$ cat config.mk
export PLATFORM = ihp-sg13g2
export DESIGN_NAME = x86_len_decoder
export DESIGN_NICKNAME = d
export VERILOG_FILES = /design/src/rtl/x86_dec_pkg.sv /design/src/rtl/x86_opcode_class.sv /design/src/rtl/x86_len_decoder.sv
export SDC_FILE = /design/constraint.sdc
export NUM_CORES = 1
export LEC_CHECK = 0
export BUFFER_PORTS_ARGS = -buffer_cell sg13g2_buf_2
export CAP_MARGIN = 15
export CORE_MARGIN = 35
export CORE_UTILIZATION = 33
export DETAILED_ROUTE_END_ITERATION = 7
export SLEW_MARGIN = 5
export SYNTH_ARGS = -nofsm -noshare
export SYNTH_HDL_FRONTEND = slang
export SYNTH_SLANG_ARGS = --single-unit
export TNS_END_PERCENT = 50
$ cat constraint.sdc
create_clock -name i_clk -period 5 [get_ports i_clk]
set_input_delay 1 -clock i_clk [delete_from_list [all_inputs] [get_ports i_clk]]
set_output_delay 1 -clock i_clk [all_outputs]
set_load 0.03 [all_outputs]
$ cat src/rtl/x86_dec_pkg.sv
// Shared types, prefix constants and ModRM/SIB field helpers for the x86 length decoder.
package x86_dec_pkg;

    localparam int unsigned CNT_W = 3;

    typedef enum logic [2:0] {
        ST_PREFIX,
        ST_OP2,
        ST_MODRM,
        ST_SIB,
        ST_DISP,
        ST_IMM,
        ST_DONE
    } state_e;

    typedef enum logic [1:0] {
        IMM_NONE,
        IMM_IMM8,
        IMM_IMMZ
    } imm_kind_e;

    localparam logic [7:0] PFX_LOCK  = 8'hF0;
    localparam logic [7:0] PFX_REPNE = 8'hF2;
    localparam logic [7:0] PFX_REP   = 8'hF3;
    localparam logic [7:0] PFX_ES    = 8'h26;
    localparam logic [7:0] PFX_CS    = 8'h2E;
    localparam logic [7:0] PFX_SS    = 8'h36;
    localparam logic [7:0] PFX_DS    = 8'h3E;
    localparam logic [7:0] PFX_FS    = 8'h64;
    localparam logic [7:0] PFX_GS    = 8'h65;
    localparam logic [7:0] PFX_OPSZ  = 8'h66;
    localparam logic [7:0] PFX_ADSZ  = 8'h67;
    localparam logic [7:0] OPC_ESC   = 8'h0F;

    // Prefixes that are simply counted; 0x67 is deliberately excluded.
    function automatic logic is_legacy_prefix(input logic [7:0] b);
        return b inside {PFX_LOCK, PFX_REPNE, PFX_REP, PFX_ES, PFX_CS,
                         PFX_SS, PFX_DS, PFX_FS, PFX_GS, PFX_OPSZ};
    endfunction

    function automatic logic [1:0] modrm_mod(input logic [7:0] b);
        return b[7:6];
    endfunction

    function automatic logic [2:0] modrm_rm(input logic [7:0] b);
        return b[2:0];
    endfunction

    function automatic logic [2:0] sib_base(input logic [7:0] b);
        return b[2:0];
    endfunction

endpackage

$ cat src/rtl/x86_opcode_class.sv
// Combinational opcode classifier: ModRM presence, immediate kind and support flag.
module x86_opcode_class
    import x86_dec_pkg::*;
(
    input  logic [7:0] opcode_i,
    input  logic       is_0f_i,
    output logic       has_modrm_o,
    output imm_kind_e  imm_kind_o,
    output logic       supported_o
);

    always_comb begin
        has_modrm_o = 1'b0;
        imm_kind_o  = IMM_NONE;
        supported_o = 1'b0;
        if (is_0f_i) begin
            // Two-byte map: Jcc rel32 carries immz, everything else takes ModRM.
            supported_o = 1'b1;
            if (opcode_i[7:4] == 4'h8) begin
                imm_kind_o = IMM_IMMZ;
            end else begin
                has_modrm_o = 1'b1;
            end
        end else if (opcode_i inside {[8'h00:8'h03], [8'h88:8'h8B]}) begin
            supported_o = 1'b1;
            has_modrm_o = 1'b1;
        end else if (opcode_i inside {8'h04, [8'h70:8'h7F], 8'hEB}) begin
            supported_o = 1'b1;
            imm_kind_o  = IMM_IMM8;
        end else if (opcode_i inside {8'h05, [8'hB8:8'hBF], 8'hE8, 8'hE9}) begin
            supported_o = 1'b1;
            imm_kind_o  = IMM_IMMZ;
        end else if (opcode_i inside {8'h80, 8'h83}) begin
            supported_o = 1'b1;
            has_modrm_o = 1'b1;
            imm_kind_o  = IMM_IMM8;
        end else if (opcode_i == 8'h81) begin
            supported_o = 1'b1;
            has_modrm_o = 1'b1;
            imm_kind_o  = IMM_IMMZ;
        end else if (opcode_i inside {[8'h50:8'h5F], 8'h90, 8'hC3}) begin
            supported_o = 1'b1;
        end
    end

endmodule

$ cat src/rtl/x86_len_decoder.sv
// Byte-serial x86 instruction-length decoder: frames prefixes, opcode, ModRM, SIB,
// displacement and immediate, and pulses a registered result per instruction.
module x86_len_decoder
    import x86_dec_pkg::*;
#(
    parameter int unsigned MAX_LEN      = 15,
    parameter int unsigned LEN_W        = $clog2(MAX_LEN + 1),
    parameter bit          DEFAULT_OP32 = 1'b1
) (
    input  logic             i_clk,
    input  logic             i_reset,
    input  logic             i_valid,
    input  logic [7:0]       i_byte,
    output logic             o_ready,
    output logic             o_done,
    output logic [LEN_W-1:0] o_len,
    output logic [15:0]      o_opcode,
    output logic [LEN_W-1:0] o_prefix_cnt,
    output logic             o_err
);

    state_e             state_q, state_d;
    logic [LEN_W-1:0]   len_q, len_d;
    logic [LEN_W-1:0]   pfx_q, pfx_d;
    logic               ovr_q, ovr_d;
    logic               is_0f_q, is_0f_d;
    logic [7:0]         opcode_q, opcode_d;
    logic [CNT_W-1:0]   cnt_q, cnt_d;
    logic [CNT_W-1:0]   imm_len_q, imm_len_d;
    logic [1:0]         mod_q, mod_d;
    logic               err_d;

    logic               ready_q, ready_d;
    logic               done_q, done_d;
    logic [LEN_W-1:0]   res_len_q, res_len_d;
    logic [15:0]        res_opcode_q, res_opcode_d;
    logic [LEN_W-1:0]   res_pfx_q, res_pfx_d;
    logic               res_err_q, res_err_d;

    logic               accept;
    logic               overflow;
    logic               cls_has_modrm;
    imm_kind_e          cls_imm_kind;
    logic               cls_supported;
    logic [CNT_W-1:0]   immz_len;
    logic [CNT_W-1:0]   cls_imm_len;
    logic [CNT_W-1:0]   sib_disp_len;
    logic               take_opcode;

    x86_opcode_class u_class (
        .opcode_i    (i_byte),
        .is_0f_i     (state_q == ST_OP2),
        .has_modrm_o (cls_has_modrm),
        .imm_kind_o  (cls_imm_kind),
        .supported_o (cls_supported)
    );

    assign accept   = i_valid && ready_q;
    assign overflow = accept && (len_q == LEN_W'(MAX_LEN));
    assign immz_len = (DEFAULT_OP32 ^ ovr_q) ? CNT_W'(4) : CNT_W'(2);

    always_comb begin
        case (cls_imm_kind)
            IMM_IMM8: cls_imm_len = CNT_W'(1);
            IMM_IMMZ: cls_imm_len = immz_len;
            default:  cls_imm_len = '0;
        endcase
    end

    always_comb begin
        if (mod_q == 2'b01) begin
            sib_disp_len = CNT_W'(1);
        end else if (mod_q == 2'b10 || sib_base(i_byte) == 3'b101) begin
            sib_disp_len = CNT_W'(4);
        end else begin
            sib_disp_len = '0;
        end
    end

    // State register.
    always_ff @(posedge i_clk) begin
        if (!i_reset) begin
            state_q <= ST_PREFIX;
        end else begin
            state_q <= state_d;
        end
    end

    // Next state and working counters.
    always_comb begin
        state_d     = state_q;
        len_d       = len_q;
        pfx_d       = pfx_q;
        ovr_d       = ovr_q;
        is_0f_d     = is_0f_q;
        opcode_d    = opcode_q;
        cnt_d       = cnt_q;
        imm_len_d   = imm_len_q;
        mod_d       = mod_q;
        err_d       = 1'b0;
        take_opcode = 1'b0;

        if (state_q == ST_DONE) begin
            state_d   = ST_PREFIX;
            len_d     = '0;
            pfx_d     = '0;
            ovr_d     = 1'b0;
            is_0f_d   = 1'b0;
            opcode_d  = '0;
            cnt_d     = '0;
            imm_len_d = '0;
            mod_d     = '0;
        end else if (overflow) begin
            err_d   = 1'b1;
            state_d = ST_DONE;
        end else if (accept) begin
            len_d = len_q + LEN_W'(1);
            case (state_q)
                ST_PREFIX: begin
                    if (is_legacy_prefix(i_byte)) begin
                        pfx_d = pfx_q + LEN_W'(1);
                        if (i_byte == PFX_OPSZ) begin
                            ovr_d = 1'b1;
                        end
                    end else if (i_byte == PFX_ADSZ) begin
                        err_d   = 1'b1;
                        state_d = ST_DONE;
                    end else if (i_byte == OPC_ESC) begin
                        is_0f_d = 1'b1;
                        state_d = ST_OP2;
                    end else begin
                        take_opcode = 1'b1;
                    end
                end
                ST_OP2: take_opcode = 1'b1;
                ST_MODRM: begin
                    mod_d = modrm_mod(i_byte);
                    if (modrm_mod(i_byte) == 2'b11) begin
                        state_d = (imm_len_q != '0) ? ST_IMM : ST_DONE;
                        cnt_d   = imm_len_q;
                    end else if (modrm_rm(i_byte) == 3'b100) begin
                        state_d = ST_SIB;
                    end else if (modrm_mod(i_byte) == 2'b00 && modrm_rm(i_byte) == 3'b101) begin
                        state_d = ST_DISP;
                        cnt_d   = CNT_W'(4);
                    end else if (modrm_mod(i_byte) == 2'b01) begin
                        state_d = ST_DISP;
                        cnt_d   = CNT_W'(1);
                    end else if (modrm_mod(i_byte) == 2'b10) begin
                        state_d = ST_DISP;
                        cnt_d   = CNT_W'(4);
                    end else begin
                        state_d = (imm_len_q != '0) ? ST_IMM : ST_DONE;
                        cnt_d   = imm_len_q;
                    end
                end
                ST_SIB: begin
                    if (sib_disp_len != '0) begin
                        state_d = ST_DISP;
                        cnt_d   = sib_disp_len;
                    end else begin
                        state_d = (imm_len_q != '0) ? ST_IMM : ST_DONE;
                        cnt_d   = imm_len_q;
                    end
                end
                ST_DISP: begin
                    cnt_d = cnt_q - CNT_W'(1);
                    if (cnt_d == '0) begin
                        state_d = (imm_len_q != '0) ? ST_IMM : ST_DONE;
                        cnt_d   = imm_len_q;
                    end
                end
                ST_IMM: begin
                    cnt_d = cnt_q - CNT_W'(1);
                    if (cnt_d == '0) begin
                        state_d = ST_DONE;
                    end
                end
                default: state_d = ST_PREFIX;
            endcase

            // Opcode byte: classify and jump to the first operand field.
            if (take_opcode) begin
                opcode_d  = i_byte;
                imm_len_d = cls_imm_len;
                if (!cls_supported) begin
                    err_d   = 1'b1;
                    state_d = ST_DONE;
                end else if (cls_has_modrm) begin
                    state_d = ST_MODRM;
                end else if (cls_imm_len != '0) begin
                    state_d = ST_IMM;
                    cnt_d   = cls_imm_len;
                end else begin
                    state_d = ST_DONE;
                end
            end
        end
    end

    // Handshake, done pulse and result capture on entry to DONE.
    always_comb begin
        ready_d      = (state_d != ST_DONE);
        done_d       = (state_d == ST_DONE);
        res_len_d    = res_len_q;
        res_opcode_d = res_opcode_q;
        res_pfx_d    = res_pfx_q;
        res_err_d    = res_err_q;
        if (state_d == ST_DONE && state_q != ST_DONE) begin
            res_len_d    = len_d;
            res_opcode_d = {(is_0f_d ? OPC_ESC : 8'h00), opcode_d};
            res_pfx_d    = pfx_d;
            res_err_d    = err_d;
        end
    end

    always_ff @(posedge i_clk) begin
        if (!i_reset) begin
            len_q        <= '0;
            pfx_q        <= '0;
            ovr_q        <= 1'b0;
            is_0f_q      <= 1'b0;
            opcode_q     <= '0;
            cnt_q        <= '0;
            imm_len_q    <= '0;
            mod_q        <= '0;
            ready_q      <= 1'b0;
            done_q       <= 1'b0;
            res_len_q    <= '0;
            res_opcode_q <= '0;
            res_pfx_q    <= '0;
            res_err_q    <= 1'b0;
        end else begin
            len_q        <= len_d;
            pfx_q        <= pfx_d;
            ovr_q        <= ovr_d;
            is_0f_q      <= is_0f_d;
            opcode_q     <= opcode_d;
            cnt_q        <= cnt_d;
            imm_len_q    <= imm_len_d;
            mod_q        <= mod_d;
            ready_q      <= ready_d;
            done_q       <= done_d;
            res_len_q    <= res_len_d;
            res_opcode_q <= res_opcode_d;
            res_pfx_q    <= res_pfx_d;
            res_err_q    <= res_err_d;
        end
    end

    assign o_ready      = ready_q;
    assign o_done       = done_q;
    assign o_len        = res_len_q;
    assign o_opcode     = res_opcode_q;
    assign o_prefix_cnt = res_pfx_q;
    assign o_err        = res_err_q;

endmodule

# ---- Yosys cells after proc, flatten, opt, wreduce, memory -nomap -nowiden
# Index checks and enable logic that the tools add are counted.
# Widths: inputs -> output; s select.
dict set report totals {
  reg_bits 56
  input_bits 11
  output_inout_bits 27
}
dict set report classes {
  addsub 3
  n_lt_le_gt_ge 10
  eq_ne 42
  muxes 92
  n_bitwise 2
  reduce_logical 27
}
# op n
set op_table {}
lappend op_table {{$eq 8x8->1 const B} 11}
lappend op_table {{$mux 3} 27}
lappend op_table {{$mux 4} 9}
lappend op_table {{$mux 1} 35}
lappend op_table {{$eq 8x6->1 const B} 4}
lappend op_table {{$eq 8x7->1 const B} 4}
lappend op_table {{$mux 8} 4}
lappend op_table {{$mux 2} 13}
lappend op_table {{$eq 3x3->1 const B} 6}
lappend op_table {{$pmux 3 s6} 1}
lappend op_table {{$eq 8x3->1 const B} 2}
lappend op_table {{$ge 8x7->1 const B} 2}
lappend op_table {{$ge 8x8->1 const B} 2}
lappend op_table {{$le 8x7->1 const B} 2}
lappend op_table {{$le 8x8->1 const B} 2}
lappend op_table {{$reduce_bool 3->1} 5}
lappend op_table {{$pmux 3 s4} 1}
lappend op_table {{$reduce_bool 10->1} 1}
lappend op_table {{$logic_and 1x1->1} 9}
lappend op_table {{$add 4x1->4 const B} 2}
lappend op_table {{$eq 2x2->1 const B} 4}
lappend op_table {{$eq 4x4->1 const B} 2}
lappend op_table {{$eq 8x4->1 const B} 1}
lappend op_table {{$ge 8x1->1 const B} 1}
lappend op_table {{18 further kinds} 26}

# ---- Depth between registers and ports, before layout
# Gate-level depths: netlist of the first run.
dict set report depth {
  word_depth 19
  mapped_depth 10
  ltp_nobuf 8
}

# ---- Modules after synthesis
# A second synthesis of the first run with hierarchy kept.
dict set report unflattened {
  cells_unflattened 400
  hier_area_um2 5807.7
}
# mod instances cells_each area_each_um2 seq_area_each_um2
set modules_own_cells {}
lappend modules_own_cells {x86_len_decoder 1 357 5385.0 2400.5}
lappend modules_own_cells {x86_opcode_class 1 43 422.8 0.0}

# ---- Worst setup path before layout of the first run
# No wires, ideal clock.
dict set report synth_path {
  path_type {input port to flip-flop}
  start {input i_byte[7]}
  end {register res_opcode_q[0], in the netlist o_opcode[0]}
  t_arrival_ns 2.311
  required_time_ns 4.882
  slack_ns 2.572
  stages 10
  n_path_buf 2
  path_cell_list {buf_4 -> or4_1 -> nor4_2 -> nor4_2 -> a221oi_1 -> a21oi_2 -> a21oi_1 -> nand3_1 -> buf_4 -> mux2_1}
}
dict set report synth_via {
  elab_chain_len 19
}
# item line
set synth_rtl {}
lappend synth_rtl {{start, declared} x86_len_decoder.sv:13} ;# input logic [7:0] i_byte,
lappend synth_rtl {{$ge 8x8->1 (tied with other cells)} x86_opcode_class.sv:30} ;# end else if (opcode_i inside {8'h05, [8'hB8:8'hBF], 8'hE8, 8'hE9}) begin
lappend synth_rtl {{$logic_and 1x1->1 (tied with other cells)} x86_opcode_class.sv:30}
lappend synth_rtl {{$reduce_bool 4->1 / $mux 2 (equally long branches)} {x86_opcode_class.sv:30, x86_opcode_class.sv:33}}
lappend synth_rtl {{$mux 2} x86_opcode_class.sv:30}
lappend synth_rtl {{$mux 2} x86_opcode_class.sv:27} ;# end else if (opcode_i inside {8'h04, [8'h70:8'h7F], 8'hEB}) begin
lappend synth_rtl {{$mux 2} x86_opcode_class.sv:24} ;# end else if (opcode_i inside {[8'h00:8'h03], [8'h88:8'h8B]}) begin
lappend synth_rtl {{$mux 2} x86_opcode_class.sv:16} ;# if (is_0f_i) begin
lappend synth_rtl {{$eq 2x2->1 / $eq 2x1->1 (equally long branches)} x86_len_decoder.sv:63} ;# case (cls_imm_kind)
lappend synth_rtl {{(+3 left out)} -}
lappend synth_rtl {{$mux 3} x86_len_decoder.sv:189} ;# end else if (cls_has_modrm) begin
lappend synth_rtl {{$mux 3} x86_len_decoder.sv:186} ;# if (!cls_supported) begin
lappend synth_rtl {{$mux 3} x86_len_decoder.sv:183} ;# if (take_opcode) begin
lappend synth_rtl {{$mux 3} x86_len_decoder.sv:116} ;# end else if (accept) begin
lappend synth_rtl {{$mux 3} x86_len_decoder.sv:113} ;# end else if (overflow) begin
lappend synth_rtl {{$mux 3} x86_len_decoder.sv:103} ;# if (state_q == ST_DONE) begin
lappend synth_rtl {{$eq 3x3->1} x86_len_decoder.sv:209} ;# if (state_d == ST_DONE && state_q != ST_DONE) begin
lappend synth_rtl {{$logic_and 1x1->1} x86_len_decoder.sv:209}
lappend synth_rtl {{end signal, assigned} x86_len_decoder.sv:245} ;# res_opcode_q <= res_opcode_d;
lappend synth_rtl {{end, declared} x86_len_decoder.sv:36} ;# logic [15:0] res_opcode_q, res_opcode_d;
# Parallel ways exist; a longest one is shown, timed or not. The select of a mux whose other input is x is not followed.
# A chain may end at the register's enable or synchronous reset.

# ---- Final worst setup path of the first run
dict set report layout_path {
  start {input i_byte[6]}
  end {register res_opcode_q[4], in the netlist o_opcode[4]}
}
# The elaborated chain is that of the path after synthesis.

==> flow_summary.json, run 1 <==
{
  "synth.distinct_cells": 31,
  "power_frac_comb_pct": 17.5,
  "cts.sinks": 49,
  "wl_per_cell_um": 26.0,
  "via_per_inst": 6.11,
  "nWellTaps": 0,
  "dr_wl_metal4_um": 527,
  "grt_max_degree": 9,
  "antenna_found_initial": 0,
  "syn_area_sq_mm": 0.00578,
  "sequentialPowerShare_pct": 63.6,
  "antenna_cells": 0,
  "finalSetupViolCount": 0,
  "synth.top_cell.area_share_pct": 41.5,
  "rsz0062_at_grt": "no",
  "timing_worst_slew_pin_value_ns": 0.381,
  "fmax_ghz": 0.321,
  "postLayoutCellArea_sq_mm": 0.00657,
  "grt_pass1_wl_mm": 19.8,
  "fin_util_pct": 38.7,
  "metal2Wirelength_mm": 6.23,
  "power_switching_mw": 0.202,
  "cts_tree": "done",
  "final_cell_mix": "dfrbpq_1, tiehi, nor2_1, o21ai_1, buf_2",
  "start_util_pct": 34.1,
  "layout_min_cycle_time_ns": 3.12,
  "ys_seq_area_share_pct": 41.5,
  "vias": 3007,
  "ctsHtreeMaxLevel": 3,
  "nets": 498,
  "powerDensity_mw_per_mm2": 134,
  "timing.hold.ws_ns": 0.302,
  "drive_gt1_share_pct": 9.35,
  "netlist_instances": 395,
  "post-place-cells": 476,
  "io_buffers": 33,
  "placed_cell_area_sq_mm": 0.00640,
  "grt_pass1_vias": 3116,
  "die_area_sq_mm": 0.0410,
  "avgSynthCellArea_sq_um": 14.6,
  "worstSetupPathType": "input pin to register",
  "cp_data_required_time_ns": 5.12,
  "cts_hold_buf": 0,
  "post_cts_resize_count": 0,
  "gp_congestion": 0.502,
  "drv_fanout": 0,
  "dr.pass1.iters": 4,
  "fin_cells": 492,
  "slew_headroom_pct": 84.8,
  "clk_pin_slew_worst_paths_ns": 0.05,
  "post-route-period-util_pct": 62.4,
  "swShare_pct": 23.0,
  "area_delta_synth_final_pct": 13.6,
  "clk_latency_ns": 0.24,
  "synth-seq-cells": 49,
  "drv_cap": 0,
  "cts_root_buf": "buf_4",
  "synthTopCellsByArea": "dfrbpq_1, mux2_1, o21ai_1",
  "critPathLaunchType": "input pin",
  "rows": 34,
  "drc_errors": 0,
  "leakage_nw": 667,
  "p_int_mw": 0.675,
  "fin_setup_tns_ns": 0,
  "grtUsageTotal_pct": 4.11,
  "die_x_um": 202,
  "routed_wirelength_mm": 12.8,
  "cts_buffers": 9,
  "arrival_ns": 3.24,
  "drv_slew": 0,
  "die_h_um": 202,
  "drtIter0Drc": 184,
  "grt_remaining_overflow": 0,
  "dp_hpwl_mm": 10.1,
  "irDropWorstVdd_mv": 2.35,
  "status": "finished clean",
  "path_max_fanout": 8,
  "p_clk_share_pct": 18.9,
  "ios": 38,
  "core_area_sq_mm": 0.0170,
  "antenna_left": 0,
  "route.metal3.wl_mm": 6.01,
  "yosysWarnings": 1,
  "worstSetupEndpointType": "register",
  "hold_viol": 0,
  "hold_path.class": "register to register",
  "synth_top_cell_by_area": "dfrbpq_1",
  "clock-skew-final_ns": 0.0112,
  "post-cts-setup-buffers": 0,
  "clockBufferDepth": 2
}
==> synthesized netlist by cell type <==
library cell / instances
buf_1: 28
nand4_1: 9
xor2_1: 4
nand2_1: 31
a21oi_1: 26
xnor2_1: 1
or3_1: 2
tielo: 1
a21oi_2: 1
nand3_1: 7
nor2_1: 39
nor4_1: 7
nand2b_1: 12
or4_1: 3
dfrbpq_1: 49
inv_1: 16
a21o_1: 3
a22oi_1: 3
o21ai_1: 38
and2_1: 28
and4_1: 6
tiehi: 1
buf_4: 4
a221oi_1: 12
or2_1: 5
mux2_1: 21
nor4_2: 3
and3_1: 4
nand3b_1: 5
nor2b_1: 8
nor3_1: 18
==> power groups by stage <==
stage / combinational [mW] / sequential [mW] / clock [mW]
after global routing: 0.168 / 0.558 / 0.187
after floorplan: 0.110 / 0.567 / 0
final: 0.153 / 0.558 / 0.166
after global placement: 0.149 / 0.566 / 0
after detailed placement: 0.150 / 0.566 / 0
after CTS: 0.151 / 0.558 / 0.175
==> through the flow <==
stage                     setup WS (ns)  power [mW]
final                              1.88       0.877
after global routing               1.73       0.913
after CTS                          1.92       0.883
after detailed placement           1.68       0.716
after global placement             1.73       0.715
after floorplan                    2.57       0.678
==> path summary, 6_finish.rpt <==
check             startpoint     endpoint  slack [ns]  depth (start not counted)
setup / recovery   i_byte[6]  o_opcode[4]        1.88                         10
setup reg to reg  state_q[1]  o_opcode[4]        2.74                          9
hold / removal       is_0f_q      is_0f_q        0.30                          2
hold reg to reg      is_0f_q      is_0f_q        0.30                          2
==> sequential cells by signal (all words and copies together) (netlist names) <==
name,count
o_opcode,9
mod_q,2
o_err,1
len_q,4
state_q,3
o_len,4
imm_len_q,3
o_ready,1
o_done,1
is_0f_q,1
o_prefix_cnt,4
cnt_q,3
pfx_q,4
opcode_q,8
ovr_q,1
==> cell type report <==
class / instances / area, sq um
tie: 53 / 385
inverter: 16 / 87.1
fill: 1111 / 10400
timing repair buffer: 62 / 510
clock inverter: 7 / 38.1
clock buffer: 9 / 131
multi-input combinational: 296 / 3020
sequential: 49 / 2400
==> cell families (layout without fill, tap and decap cells) <==
family	after synthesis	count (layout)	synth area share [%]
mux	21	21	6.59
compound gates	83	83	14.5
simple gates	187	187	29.8
buf+inv	48	94	6.02
other cells	2	53	0.251
flops	49	49	41.5
xor+xnor	5	5	1.26
==> critical path, stage by stage <==
cell and delay [ns]:
buf_2 0.09, or4_1 0.30, nor4_2 0.27, nor4_1 0.10, a21oi_1 0.33, nor2_1 0.18, a22oi_1 0.15, nand3_1 0.35
buf_1 0.29, mux2_1 0.18
==> metal layers <==
| metal | up-vias | part of all wire, % | global-route usage, % |
|---|---|---|---|
| Metal1 | 1546 | - | - |
| Metal2 | 1357 | 49 | 9.81 |
| Metal3 | 102 | 47 | 6.91 |
| Metal4 | 2 | 4.1 | 0 |
| Metal5 | - | 0.12 | 0 |
No activity file was read; power rests on OpenSTA's default activity.
==> run 2: changes to the inputs <==
Clock period 5 ns to 2.85 ns, I/O delays scaled along.
==> run 2 against run 1 <==
  * Hold slack improved by 0.0064 ns
  * Combinational power increased by 78%
  * Final cell count grew 0.81%
  * Clock skew is 0.0030 ns higher
  * Sequential cell count stayed put
  * Non-clock buffer count up 4
  * Setup slack worse by 1.3 ns
  * Clock power is 77% higher
  * Wire length decreased by 1.6%
  * Core utilization is 0.17 points higher
  * Critical path depth rose by 1
  * Critical endpoint is now o_opcode[2]
  * Largest power group unchanged
==> flow_summary.json, run 2 (synthesized netlist as in run 1, its figures left out) <==
{
  "leakage_nw": 660,
  "drv_slew": 0,
  "clk_latency_ns": 0.25,
  "die_x_um": 202,
  "timing_worst_slew_pin_value_ns": 0.431,
  "irDropWorstVdd_mv": 3.41,
  "path_buf_inv": 3,
  "cp_data_required_time_ns": 2.97,
  "worstRegToRegCells": 9,
  "rsz0062_at_grt": "no",
  "die_h_um": 202,
  "fin_setup_tns_ns": 0,
  "post-route-period-util_pct": 79.7,
  "cts_tree": "done",
  "fin_cells": 496,
  "worstHoldPathCells": 2,
  "antenna_cells": 0,
  "crit_path_frequent_cell": "buf_1",
  "antenna_found_initial": 0,
  "nets": 502,
  "power_mw": 1.55,
  "ctsHtreeMaxLevel": 3,
  "pre_cts_slack_ns": 0.369,
  "cp_slowest_cell": "a221oi_1",
  "start_util_pct": 34.1,
  "wl_per_cell_um": 25.4,
  "clockBufferDepth": 2,
  "grt_busiest_layer": "Metal2",
  "worstSetupEndpointType": "register",
  "grtUsageTotal_pct": 4.10,
  "grtUsagemetal2_pct": 10.2,
  "status": "finished clean",
  "die_area_sq_mm": 0.0410,
  "placed_cell_area_sq_mm": 0.00643,
  "drv_cap": 0,
  "post-cts-setup-buffers": 0,
  "setup_slack_ns": 0.579,
  "dp_hpwl_mm": 9.92,
  "cts.sinks": 49,
  "drive_gt1_share_pct": 9.27,
  "antenna_left": 0,
  "hp-start": "is_0f_q",
  "drv_fanout": 0,
  "largest_reg_flops": 9,
  "grt_pass1_wl_mm": 19.9,
  "path_cells": "buf_2 > buf_1 > nand2_1 > nor4_1 > nor4_2 > a221oi_1 > a21oi_2 > a21oi_1 > nand3_1 > buf_1 > mux2_1",
  "grt_remaining_overflow": 0,
  "grt_max_degree": 9,
  "dr.pass1.iters": 4,
  "path_max_fanout": 8,
  "worstSetupPathType": "input pin to register",
  "hold_path.class": "register to register",
  "core_area_sq_mm": 0.0170,
  "gr-usage-metal4_pct": 0.0314,
  "gp_congestion": 0.504,
  "ios": 38,
  "final_cell_mix": "dfrbpq_1, tiehi, nor2_1, o21ai_1",
  "slew_headroom_pct": 82.8,
  "hold_path_end": "is_0f_q",
  "r2r-start": "state_q[0]",
  "area_delta_synth_final_pct": 14.1,
  "critPathLaunchType": "input pin",
  "rows": 34,
  "grtUsagemetal3_pct": 6.52,
  "fmax_ghz": 0.440,
  "finalSetupViolCount": 0,
  "routed_wirelength_mm": 12.6,
  "clk_pin_slew_worst_paths_ns": 0.06,
  "cts_hold_buf": 0,
  "layout_min_cycle_time_ns": 2.27,
  "via_per_inst": 6.16,
  "critPathMaxStageDelay_ns": 0.24,
  "clock-skew-final_ns": 0.0143,
  "cts_buffers": 9,
  "r2r_slack_ns": 0.87,
  "drc_errors": 0,
  "postLayoutCellArea_sq_mm": 0.00660,
  "r2r-end": "o_opcode[2]",
  "crit_family": "simple AND/OR/NAND/NOR gates",
  "powerDensity_mw_per_mm2": 234,
  "hold_viol": 0,
  "grt_pass1_vias": 3061,
  "post_cts_resize_count": 0,
  "io_buffers": 33,
  "nWellTaps": 0,
  "vias": 3057,
  "cts_root_buf": "buf_4",
  "arrival_ns": 2.39,
  "drtIter0Drc": 202,
  "post-place-cells": 480
}
run 2: changes by cell type in the layout (fill, tap and decap cells not counted), sizes merged:
cell / change
buf: +4
run 2: final cells by class:
class / instances / area (sq um)
Clock buffer: 9 / 131
Clock inverter: 7 / 38.1
Fill cell: 1128 / 10400
Inverter: 16 / 87.1
Multi-Input combinational cell: 296 / 3020
Sequential cell: 49 / 2400
Tie cell: 53 / 385
Timing Repair Buffer: 66 / 539
run 2: worst max-delay path by stage:
stage / from / to / slack (ns) / depth (start not counted)
floorplan: i_byte[7] / o_opcode[0] / 0.85 / 10
global placement: i_byte[7] / o_opcode[4] / 0.40 / 10
CTS: i_byte[6] / o_opcode[2] / 0.61 / 11
finish: i_byte[6] / o_opcode[2] / 0.58 / 11
global route: i_byte[6] / o_opcode[2] / 0.44 / 11
detailed placement: i_byte[6] / o_opcode[2] / 0.37 / 11
run 2: worst min-delay path, stage by stage, from the launching register on:
cell	delay (ns)
dfrbpq_1	0.18
a21oi_1	0.05
nor2_1	0.05
run 2: layer usage:
metal	vias to the layer above	wire length (um)
Metal5	-	36
Metal4	4	564
Metal3	124	5720
Metal2	1369	6260
Metal1	1560	-
run 2: report_power, final:
| group | switching, mW | internal (mW) |
|---|---|---|
| Clock | 0.170 | 0.124 |
| Sequential | 0.0134 | 0.965 |
| Combinational | 0.176 | 0.0963 |
| Total | 0.359 | 1.19 |
run 2: through the flow:
| stage | util [%] | hold WS [ns] |
|---|---|---|
| 3_3_place_gp | 37.9 | 0.277 |
| 4_1_cts | 38.9 | 0.312 |
| 6_report | 38.9 | 0.308 |
| 2_1_floorplan | - | 0.261 |
| 3_5_place_dp | 37.9 | 0.294 |
| 5_1_grt | 38.9 | 0.340 |
==> run 3: changes to the inputs <==
Settings changed: ABC_AREA set to 1.
Clock period 2.85 ns to 2.2 ns, I/O delays scaled along.
==> run 3 against run 2 <==
  * Wire length shrank 9.1%
  * Synthesized cell count grew 6.6%
  * Sequential share of layout area grew 1.3 points
  * Setup slack lost 0.26 ns
  * Non-clock buffer count shrank 17
  * Global-route usage shrank 0.22 points
  * Highest routed layer is now Metal4
  * Register-to-register slack lost 0.46 ns
  * Core utilization grew 0.33 points
  * Count of clock-buffer cells in the layout is the same
==> flow_summary.json, run 3 <==
{
  "antenna_cells": 0,
  "grt_max_degree": 9,
  "area_delta_synth_final_pct": 13.3,
  "mostFrequentLayoutCell": "nand2_1",
  "nets": 526,
  "drv_fanout": 0,
  "drv_slew": 0,
  "netlist_instances": 421,
  "die_x_um": 200,
  "vias": 2826,
  "wl_per_cell_um": 22.0,
  "cts_root_buf": "buf_4",
  "antenna_found_initial": 0,
  "post_cts_resize_count": 0,
  "cp_data_required_time_ns": 2.32,
  "fin_util_pct": 39.2,
  "rsz0062_at_grt": "no",
  "dr.pass1.iters": 4,
  "grt_remaining_overflow": 0,
  "clk_pin_slew_worst_paths_ns": 0.05,
  "yosysWarnings": 1,
  "synth-main-ff-cell": "dfrbpq_1",
  "clk_latency_ns": 0.24,
  "ctsHtreeMaxLevel": 3,
  "synthTopCellsByArea": "dfrbpq_1, nand2_1, nand3_1",
  "power_switching_mw": 0.427,
  "p_int_mw": 1.51,
  "grt_pass1_vias": 2872,
  "post-cts-setup-buffers": 0,
  "p_clk_share_pct": 19.3,
  "leakage_nw": 633,
  "drv_cap": 0,
  "final_cell_mix": "nand2_1, inv_1, nand3_1, dfrbpq_1, tiehi",
  "ff_latch_area_sq_mm": 0.00240,
  "clockBufferDepth": 2,
  "highest_layer": "Metal4",
  "cts.sinks": 49,
  "multi_input_area_sq_mm": 0.00265,
  "layout_min_cycle_time_ns": 1.89,
  "worstSetupPathType": "input pin to register",
  "drive_gt1_share_pct": 16.7,
  "route.metal3.wl_mm": 5.12,
  "clock-skew-final_ns": 0.0123,
  "hold_viol": 0,
  "start_util_pct": 34.6,
  "sequentialPowerShare_pct": 66.1,
  "dr_wl_metal4_um": 321,
  "status": "finished clean",
  "synth.distinct_cells": 33,
  "nWellTaps": 0,
  "path_max_fanout": 8,
  "via_per_inst": 5.43,
  "post-route-period-util_pct": 85.7,
  "synth_top_cell_by_area": "dfrbpq_1",
  "synth.top_cell.area_share_pct": 42.7,
  "antenna_left": 0,
  "hold_path.class": "register to register",
  "dp_hpwl_mm": 9.51,
  "power_frac_comb_pct": 14.6,
  "timing_worst_slew_pin_value_ns": 0.361,
  "arrival_ns": 2.00,
  "ios": 38,
  "grt_pass1_wl_mm": 17.9,
  "synth_common_cells": "nand2_1, nand3_1, dfrbpq_1, inv_1, nor2_1",
  "routed_wirelength_mm": 11.4,
  "swShare_pct": 22.1,
  "cts_hold_buf": 0,
  "synth.most_common_cell": "nand2_1",
  "fillers": 1060,
  "core_area_sq_mm": 0.0162,
  "worstSetupEndpointType": "register",
  "io_buffers": 33,
  "grtUsageTotal_pct": 3.88,
  "largest_reg_flops": 9,
  "drc_errors": 0,
  "ys_seq_area_share_pct": 42.7,
  "fmax_ghz": 0.530,
  "fin_setup_tns_ns": 0,
  "metal2Wirelength_mm": 5.99,
  "syn_area_sq_mm": 0.00562,
  "synth-seq-cells": 49,
  "die_h_um": 200,
  "powerDensity_mw_per_mm2": 304,
  "finalSetupViolCount": 0,
  "cts_tree": "done",
  "die_area_sq_mm": 0.0402,
  "gp_congestion": 0.495,
  "drtIter0Drc": 124,
  "slew_headroom_pct": 85.6,
  "irDropWorstVdd_mv": 4.99,
  "rows": 33,
  "critPathLaunchType": "input pin",
  "cts_buffers": 9,
  "avgSynthCellArea_sq_um": 13.3
}
-- run 3: worst max-delay path: stages --
cell and delay [ns]:
buf_2 0.08, inv_2 0.04, nor2_1 0.17, nand3_1 0.17
nand2_2 0.07, a21oi_2 0.07, nand2_2 0.05, nand2_2 0.07
nand2_2 0.11, nand2_2 0.08, nand2_2 0.05, nand3_1 0.08
nor2_2 0.16, buf_1 0.19, nand3_1 0.12, nand2_1 0.06
-- run 3: metal layers --
metal	track usage, %	up-vias
Metal2	9.39	1232
Metal5	0	-
Metal1	-	1538
Metal4	0	0
Metal3	6.44	56
-- run 3: stage by stage --
step           cells  hold slack (ns)  instance area (sq um)  power, mW  worst slack (ns)
5_1_grt          520            0.315                   6360       2.02             0.158
2_1_floorplan    472            0.261                   5990       1.51             0.534
3_3_place_gp     504            0.282                   6200       1.58             0.106
6_report         520            0.295                   6360       1.94             0.315
4_1_cts          520            0.300                   6360       1.95             0.314
3_5_place_dp     504            0.285                   6200       1.58            0.0714
-- run 3: path summary, 6_finish.rpt --
kind,to,from,slack [ns],cells past startpoint
max reg2reg,o_opcode[5],state_q[0],0.41,14
min reg2reg,is_0f_q,is_0f_q,0.30,2
max,o_opcode[5],i_byte[1],0.31,16
min,is_0f_q,is_0f_q,0.30,2
-- run 3: cell families after synthesis --
family | Yosys count | synth area share [%]
DFF | 49 | 42.7
xor gates and xnor gates | 1 | 0.258
AOI/OAI and AO/OA | 63 | 11.0
and+or+nand+nor | 234 | 36.0
buffers and inverters | 72 | 9.75
other | 2 | 0.258
-- run 3: power by group through the flow --
stage | sequential, mW | clock [mW] | combinational, mW
after floorplan | 1.30 | 0 | 0.204
after global placement | 1.30 | 0 | 0.281
after detailed placement | 1.30 | 0 | 0.282
after CTS | 1.28 | 0.385 | 0.283
after global routing | 1.28 | 0.420 | 0.319
final | 1.28 | 0.373 | 0.284
-- run 3: final cells by class --
type | instances | share of cell area, %
Inverter | 55 | 5.33
Clock buffer | 9 | 2.05
Multi-Input combinational cell | 298 | 41.7
Timing Repair Buffer | 49 | 6.56
Clock inverter | 7 | 0.599
Tie cell | 53 | 6.04
Sequential cell | 49 | 37.7
